`src/rtl/spi_cmd_sequencer.sv`:
```
// Command sequencer feeding the SPI master engine: TX command FIFO, one-at-a-time
// dispatch with a go/state handshake, and an RX FIFO collecting received bytes.
module spi_cmd_sequencer #(
    parameter int AW = 4
) (
    input  logic          rst,
    input  logic          clkin,
    input  logic [15:0]   cmd_data,
    input  logic          cmd_wr,
    output logic          cmd_full,
    output logic [AW:0]   cmd_level,
    output logic [7:0]    rd_data,
    input  logic          rd_req,
    output logic          rd_empty,
    output logic          busy,
    output logic          tx_ovf,
    output logic          rx_ovf,
    input  logic          clr_err,
    output logic          spi_go,
    output logic [15:0]   spi_data,
    input  logic          spi_state,
    input  logic [7:0]    spi_rx
);

    localparam int DEPTH = 1 << AW;

    typedef enum logic [2:0] {
        IDLE,
        ISSUE,
        WAIT_BUSY,
        WAIT_DONE,
        CAPTURE
    } state_t;

    state_t      state, state_nxt;

    logic [15:0] tx_mem [DEPTH];
    logic [7:0]  rx_mem [DEPTH];
    logic [AW:0] tx_wptr, tx_rptr;
    logic [AW:0] rx_wptr, rx_rptr;
    logic        tx_empty, rx_full;
    logic        tx_push, rx_pop;
    logic        load, rx_push;
    logic [15:0] tx_head;
    logic [1:0]  wait_cnt;

    // Pointers carry one extra wrap bit so full and empty are distinguishable.
    assign tx_empty  = (tx_wptr == tx_rptr);
    assign cmd_full  = (tx_wptr[AW] != tx_rptr[AW]) &&
                       (tx_wptr[AW-1:0] == tx_rptr[AW-1:0]);
    assign cmd_level = tx_wptr - tx_rptr;
    assign tx_head   = tx_mem[tx_rptr[AW-1:0]];

    assign rd_empty  = (rx_wptr == rx_rptr);
    assign rx_full   = (rx_wptr[AW] != rx_rptr[AW]) &&
                       (rx_wptr[AW-1:0] == rx_rptr[AW-1:0]);
    assign rd_data   = rx_mem[rx_rptr[AW-1:0]];

    assign tx_push   = cmd_wr && !cmd_full;
    assign rx_pop    = rd_req && !rd_empty;

    assign spi_go    = (state == ISSUE);
    assign busy      = (state != IDLE) || !tx_empty;

    // NOTE: storage arrays have no reset; only pointers define FIFO contents,
    // so clearing the array would only cost reset fan-out.
    always_ff @(posedge clkin) begin
        if (tx_push)
            tx_mem[tx_wptr[AW-1:0]] <= cmd_data;
        if (rx_push)
            rx_mem[rx_wptr[AW-1:0]] <= spi_rx;
    end

    // NOTE: sequential state uses non-blocking assignments so every register
    // samples pre-edge values regardless of block evaluation order.
    always_ff @(posedge clkin or posedge rst) begin
        if (rst) begin
            tx_wptr <= '0;
            tx_rptr <= '0;
            rx_wptr <= '0;
            rx_rptr <= '0;
        end else begin
            if (tx_push)
                tx_wptr <= tx_wptr + 1'b1;
            if (load)
                tx_rptr <= tx_rptr + 1'b1;
            if (rx_push)
                rx_wptr <= rx_wptr + 1'b1;
            if (rx_pop)
                rx_rptr <= rx_rptr + 1'b1;
        end
    end

    // A set event in the same cycle as clr_err wins.
    always_ff @(posedge clkin or posedge rst) begin
        if (rst) begin
            tx_ovf <= 1'b0;
            rx_ovf <= 1'b0;
        end else begin
            if (cmd_wr && cmd_full)
                tx_ovf <= 1'b1;
            else if (clr_err)
                tx_ovf <= 1'b0;
            if (rd_req && rd_empty)
                rx_ovf <= 1'b1;
            else if (clr_err)
                rx_ovf <= 1'b0;
        end
    end

    always_ff @(posedge clkin or posedge rst) begin
        if (rst) begin
            state    <= IDLE;
            spi_data <= 16'h0000;
            wait_cnt <= 2'd0;
        end else begin
            state    <= state_nxt;
            wait_cnt <= (state == WAIT_BUSY) ? wait_cnt + 2'd1 : 2'd0;
            // spi_data is only written on load, so it holds through the transfer.
            if (load)
                spi_data <= tx_head;
        end
    end

    // NOTE: every output of this block is defaulted first, so no path can
    // leave a signal unassigned and infer a latch.
    always_comb begin
        state_nxt = state;
        load      = 1'b0;
        rx_push   = 1'b0;
        case (state)
            IDLE: begin
                // A data command waits for RX space rather than being dropped.
                if (!tx_empty && !spi_state && (tx_head[15] || !rx_full)) begin
                    load      = 1'b1;
                    state_nxt = ISSUE;
                end
            end
            ISSUE:
                state_nxt = WAIT_BUSY;
            WAIT_BUSY: begin
                if (spi_state)
                    state_nxt = WAIT_DONE;
                else if (wait_cnt == 2'd3)
                    state_nxt = IDLE;
            end
            WAIT_DONE: begin
                if (!spi_state)
                    state_nxt = CAPTURE;
            end
            CAPTURE: begin
                rx_push   = !spi_data[15] && !rx_full;
                state_nxt = IDLE;
            end
            default:
                state_nxt = IDLE;
        endcase
    end

endmodule

```
`config.mk`:
```
export PLATFORM = asap7
export DESIGN_NAME = spi_cmd_sequencer
export DESIGN_NICKNAME = d
export VERILOG_FILES = /design/src/rtl/spi_cmd_sequencer.sv
export SDC_FILE = /design/constraint.sdc
export NUM_CORES = 1
export LEC_CHECK = 0
export BUFFER_PORTS_ARGS = -buffer_cell BUFx4_ASAP7_75t_R
export CORE_MARGIN = 0.5
export CORE_UTILIZATION = 45
export CORNER = TC
export DETAILED_ROUTE_END_ITERATION = 10
export PLACE_DENSITY = 0.59
export SKIP_CTS_REPAIR_TIMING = 1
export SYNTH_ARGS = -nofsm -noshare
export SYNTH_HDL_FRONTEND = slang
export SYNTH_SLANG_ARGS = --single-unit
```
`constraint.sdc`:
```
# times in ps, capacitances in fF
create_clock -name clkin -period 480 [get_ports clkin]
set_input_delay 0 -clock clkin [delete_from_list [all_inputs] [get_ports clkin]]
set_output_delay 0 -clock clkin [all_outputs]
set_load 1 [all_outputs]
```
==> flow_summary_export.csv, run 1 <==
group,metric,value,unit
clocking,cts_buffers,25,
worst_hold_path,min_to,"state[0]",
layout,area_growth,8.545,%
drt,maxUsedRoutingLayer,"M5",
timing,final_hold_viol_count,0,
setup_path,r2r-end,"spi_data[7]",
global_route,grt_pass1_vias,17392,
pwr,powerDensity,16740,nW/um^2
logic_synthesis,synth.largest_area_cell,"DFFHQNx1",
layout,fin_util,49.12,%
floorplan,fp-row-count,95,
logic_synthesis,yosysUniqueCellTypes,36,
timing,fin_setup_tns,-2.879,ps
logic_synthesis,synthSimpleGateAreaFrac,21.65,%
pwr,finalPower,5.409,mW
placement,finalWeightedCongestion,0.5524,
drt,route.m3.wl,3428,um
floorplan,die_w,26.72,um
placement,place_inst,2545,
drt,firstDrtPassIters,4,
placement,place_area,303.6,sq um
drt,drt_iter0_drc,369,
drt,drtAntennaViolNets,0,
layout,stdcell_count,2711,
setup_path,rr_startpoint,"tx_rptr[0]",
clocking,cts_num_sinks,427,
outcome,violations,"setup timing",
placement,place_ws,77.61,ps
drt,dr_wl_m4,436,um
timing,fmax,2078,MHz
setup_path,reg2regPathDepth,7,
placement,post-dp-hpwl,4254,um
drt,remaining_drc_errors,0,
floorplan,dieArea,714.1,sq um
clocking,clkSlewWorstSetupHoldPaths,21,ps
layout,final_area,323.2,sq um
timing,worstMarginPinSlew,286.8,ps
worst_hold_path,holdCritPathClass,"in2reg",
logic_synthesis,synth.area.top_cells,"DFFHQNx1 (38%), NAND2x1 (13%), OA21x2 (10%), AO21x1 (6.9%), OA211x2 (6.6%)",
layout,diodes,0,
floorplan,core,657.9,sq um
timing,layout_min_cycle_time,481.2,ps
setup_path,cp_max_fo,105,
pwr,ir_worst_vdd,5345,uV
setup_path,path_class,"reg2out",
logic_synthesis,syn_area_per_cell,0.1274,sq um
run,cap_viol_max_count,0,
floorplan,initial_core_util,45.26,%
logic_synthesis,syn_inst,2337,
drt,route.layer.m2.wl,2802,um
clocking,cts_tree,"built",
floorplan,ios,65,
timing,holdWs,5.802,ps
floorplan,die_y,26.72,um
logic_synthesis,ys_seq_area_share,43.08,%
timing,maxSlewViolCount,0,
setup_path,cp-end-kind,"primary output",
clocking,root_buffer,"BUFx8",
pwr,total_leakage_power,277.9,nW
logic_synthesis,synth-seq-cells,427,
global_route,grt_max_degree,106,
layout,fillCellCount,3373,
worst_hold_path,hp-start,"spi_state",
logic_synthesis,synth_compound_area_share,24.55,%
setup_path,r2r_slack,-0.2,ps
timing,postLayoutSetupSlackWorst,-1.184,ps
timing,period_share,100.2,%
timing,finalSetupViolCount,5,
setup_path,cp.required,480,ps
layout,drive_above_1_share,33.76,%
clocking,htreeDepth,1,
logic_synthesis,syn_area,297.8,sq um
timing,finClkSkew,10.84,ps
drt,detail_route.wl_per_cell,2.499,um
logic_synthesis,synthXorXnorAreaFrac,1.954,%
setup_path,cp.arrival,481,ps
global_route,grt_pass1_wl,9984,um
setup_path,worst_setup_path_start_kind,"register",
logic_synthesis,synth_top_area_share,37.61,%
timing,slew_headroom,10.39,%
global_route,overflow,0,
logic_synthesis,synth_comb_area_leader,"compound AO/OA/AOI/OAI gates",
layout,nNetsFinal,2488,
placement,io_buffers,64,
drt,vias,20636,
worst_hold_path,holdPathStages,6,
clocking,cts_buffer_depth,3,
outcome,outcome,"finished, violations left",
clocking,clk_latency,98,ps
logic_synthesis,yosys_warnings,1,
logic_synthesis,synth_fa_ha_area_share,0.2252,%
drt,via_per_inst,7.612,
timing,rsz0062_at_grt,"false",
global_route,gr-usage-all-layers,11.10,%
drt,wl,6775,um
-- metal layers --
metal / GRT usage (%) / vias up
M1: - / 7901
M2: 27.93 / 11676
M3: 23.34 / 961
M4: 1.268 / 98
M5: 1.280 / 0
M6: 0 / 0
M7: 0 / -
-- layout make-up --
class,instances,area [sq um],share of cell area [%]
flip-flops and latches,427,128.3,39.69
multi-input cells,1490,144.1,44.57
repair buffers,242,21.40,6.622
inverters,227,10.09,3.122
clock inverters,4,0.5978,0.1850
clock buffers,40,9.958,3.081
well taps,238,6.940,2.147
tie cells,43,1.881,0.5819
-- worst max-delay path: stages (launching register included) --
cell	delay [ps]
DFFASRHQNx1	70
BUFx10	39
INVx4	36
OA211x2	51
AO21x1	27
AO21x1	27
AO21x1	23
BUFx4	26
-- worst max-delay path by stage --
stage	start	slack, ps	to
after floorplan	tx_wptr[1]	129	tx_mem[14][10]
after global placement	tx_rptr[0]	79	spi_data[12]
after detailed placement	tx_rptr[0]	78	spi_data[12]
after CTS	tx_rptr[0]	-16	cmd_level[4]
after global routing	rx_rptr[0]	2	rd_data[0]
final	rx_rptr[0]	-1	rd_data[7]
-- kinds of logic (layout without fill, tap and decap cells) --
kind of cell / after synthesis / after routing
AO/OA/AOI/OAI: 722 / 722
XOR/XNOR: 36 / 36
AND/OR/NAND/NOR: 728 / 728
other: 1 / 43
adder cells (fa/ha/maj): 4 / 4
flip-flops: 427 / 427
buffers and inverters: 419 / 513
-- power by group --
group	leakage [nW]	internal, mW	total (mW)	switching, mW
registers	93.9	1.77	2.05	0.282
logic	168	1.39	2.54	1.15
clock network	15.7	0.434	0.813	0.379
total	278	3.59	5.41	1.81
-- registers in the layout (all words and copies together), names as in the netlist --
register  flops
rx_mem      128
tx_rptr       5
state         3
spi_data     16
rx_wptr       5
tx_ovf        1
rx_rptr       5
tx_mem      256
wait_cnt      2
rx_ovf        1
tx_wptr       5
-- cell usage in the layout (no fill, tap or decap), types with 3 or more instances in the layout --
cell,count
NAND2x1,435
DFFHQNx1,384
OA21x2,299
AO21x1,235
INVx1,221
OA211x2,169
BUFx2,123
AND3x1,104
NOR2x1,77
BUFx4,64
OR3x1,57
BUFx3,43
DFFASRHQNx1,43
TIEHIx1,43
XNOR2x2,22
BUFx16f,22
OAI21x1,15
AND2x2,13
OR2x2,13
BUFx6f,12
XOR2x2,11
AND4x1,10
BUFx10,8
NAND2x2,6
BUFx4f,5
INVx3,4
OR3x2,3
OR4x1,3
AND5x1,3
BUFx8,3
-- synth_stat cells, drive strengths merged --
| library cell | instances |
|---|---|
| AND4 | 10 |
| FA | 2 |
| NAND2 | 441 |
| OA211 | 169 |
| AND5 | 3 |
| TIEHI | 1 |
| INV | 227 |
| DFFHQN | 384 |
| OR3 | 60 |
| OR5 | 2 |
| XNOR2 | 23 |
| AND2 | 13 |
| XOR2 | 13 |
| OA33 | 2 |
| DFFASRHQN | 43 |
| MAJ | 2 |
| OR2 | 13 |
| OAI21 | 15 |
| AND3 | 105 |
| OR4 | 4 |
| AO21 | 235 |
| AO22 | 2 |
| BUF | 192 |
| NOR2 | 77 |
| OA21 | 299 |
No activity file was read; power rests on OpenSTA's default activity.
==> inputs of run 2 (changes only) <==
==> constraint.sdc (replaced) <==
# times in ps, capacitances in fF
create_clock -name clkin -period 480 [get_ports clkin]
set_input_delay 72 -clock clkin [delete_from_list [all_inputs] [get_ports clkin]]
set_output_delay 72 -clock clkin [all_outputs]
set_load 1 [all_outputs]
==> flow_summary_export.csv, run 2 (same netlist as run 1, synthesis figures left out) <==
group,metric,value,unit
outcome,outcome,"finished, violations left",
outcome,violations,"slew limit, setup timing",
setup_path,path_class,"reg2reg",
clocking,cts_buffers,25,
setup_path,worst_setup_path_start_kind,"register",
layout,nNetsFinal,2388,
timing,holdWs,6.583,ps
clocking,root_buffer,"BUFx8",
placement,place_area,303.1,sq um
floorplan,die_y,26.72,um
drt,vias,19862,
clocking,cts_tree,"built",
placement,post-dp-hpwl,4219,um
floorplan,dieArea,714.1,sq um
timing,rsz0062_at_grt,"true",
timing,slew_headroom,-7.103,%
setup_path,cp-end-kind,"register",
drt,via_per_inst,7.604,
pwr,powerDensity,17140,nW/um^2
timing,period_share,102.6,%
layout,final_area,317.4,sq um
pwr,pwr-share-clk,14.9,%
setup_path,cp.required,572,ps
timing,fin_setup_tns,-12.52,ps
placement,place_inst,2542,
global_route,grt_max_degree,114,
timing,postLayoutSetupSlackWorst,-12.52,ps
setup_path,cp.arrival,585,ps
timing,layout_min_cycle_time,492.5,ps
clocking,cts_num_sinks,427,
pwr,p_int,3.610,mW
drt,detail_route.wl_per_cell,2.569,um
layout,area_growth,6.596,%
timing,maxSlewViolCount,35,
floorplan,fp-row-count,95,
pwr,combPwrFrac,47.3,%
floorplan,initial_core_util,45.26,%
floorplan,ios,65,
timing,worstMarginPinSlew,342.7,ps
global_route,gr-usage-all-layers,10.94,%
clocking,clkSlewWorstSetupHoldPaths,17,ps
timing,final_hold_viol_count,0,
layout,mostFrequentLayoutCells,"NAND2x1 (435), DFFHQNx1 (384), OA21x2 (299)",
drt,drt_iter0_drc,427,
drt,wl,6711,um
layout,diodes,0,
clocking,cts_buffer_depth,3,
pwr,ir_worst_vdd,6345,uV
timing,fmax,2030,MHz
run,cap_viol_max_count,0,
timing,finalSetupViolCount,1,
timing,finClkSkew,11.95,ps
clocking,clk_latency,98,ps
layout,largest_register_ff_count,256,
placement,io_buffers,64,
global_route,grt_pass1_vias,17421,
floorplan,die_w,26.72,um
placement,finalWeightedCongestion,0.5678,
clocking,htreeDepth,1,
global_route,overflow,0,
layout,drive_above_1_share,31.04,%
drt,firstDrtPassIters,4,
drt,remaining_drc_errors,0,
drt,drtAntennaViolNets,0,
global_route,grt_pass1_wl,9859,um
floorplan,core,657.9,sq um
worst_hold_path,holdCritPathClass,"in2reg",
pwr,pwr-share-seq,37.8,%
pwr,total_leakage_power,272.5,nW
layout,layout_commonest_cell,"NAND2x1",
pwr,power_switching,1.829,mW
pwr,switching_share,33.62,%
setup_path,cp_max_fo,106,
layout,stdcell_count,2612,
-- run 2: cell count changes in the layout (fill, tap and decap cells not counted), moves of 2 or more --
cell,change
BUFx10,-4
BUFx12,+2
BUFx12f,+6
BUFx2,-121
BUFx3,+6
BUFx4,+2
BUFx4f,+3
BUFx6f,+2
INVx2,+3
INVx3,+4
-- run 2: per-stage QoR --
step | utilization (%) | power, mW | setup WS (ps)
6_report | 48.24 | 5.439 | -12.52
3_3_place_gp | 46.07 | 4.556 | 79.64
5_1_grt | 48.24 | 5.610 | -5.984
2_1_floorplan | - | 4.191 | 90.01
3_5_place_dp | 46.07 | 4.565 | 79.57
4_1_cts | 47.64 | 5.356 | -26.96
-- run 2: path summary, 6_finish.rpt --
check / start / end / slack [ps] / cells past startpoint
worst max-delay path: tx_rptr[1] / spi_data[4] / -13 / 6
worst min-delay path: spi_state / state[2] / 7 / 3
worst max register to register: tx_rptr[1] / spi_data[4] / -13 / 6
worst min register to register: tx_mem[6][13] / tx_mem[6][13] / 65 / 2
max in group asynchronous: rst / tx_wptr[0] / 405 / 2
min in group asynchronous: rst / rx_rptr[3] / 18 / 2
-- run 2: area by class of cell --
class,instances,area (sq um)
fillers,3456,340.5
multi-input cells,1490,144.1
flip-flops and latches,427,128.3
repair buffers,142,15.82
inverters,227,10.06
clock buffers,36,9.637
well taps,238,6.940
tie cells,43,1.881
clock inverters,9,0.7290
-- run 2: power by group through the flow --
stage	logic (mW)	clock network [mW]	registers [mW]
floorplan	2.14	0	2.05
finish	2.57	0.808	2.06
global route	2.68	0.847	2.08
CTS	2.48	0.818	2.06
global placement	2.46	0	2.10
detailed placement	2.47	0	2.10
-- run 2: worst max-delay path, cell delays in order, from the launching register on --
cell and delay, ps:
DFFASRHQNx1 91, BUFx10 49, OA211x2 118, OR3x1 31
OA211x2 36, AO21x1 29, OA21x2 27
-- run 2: per-layer routing --
metal	vias up	routed length, um	GRT usage (%)
M3	894	3500	23.96
M5	2	140	1.409
M2	11160	2638	26.05
M1	7703	-	-
M7	-	0	0
M6	0	2	0
M4	103	429	1.399
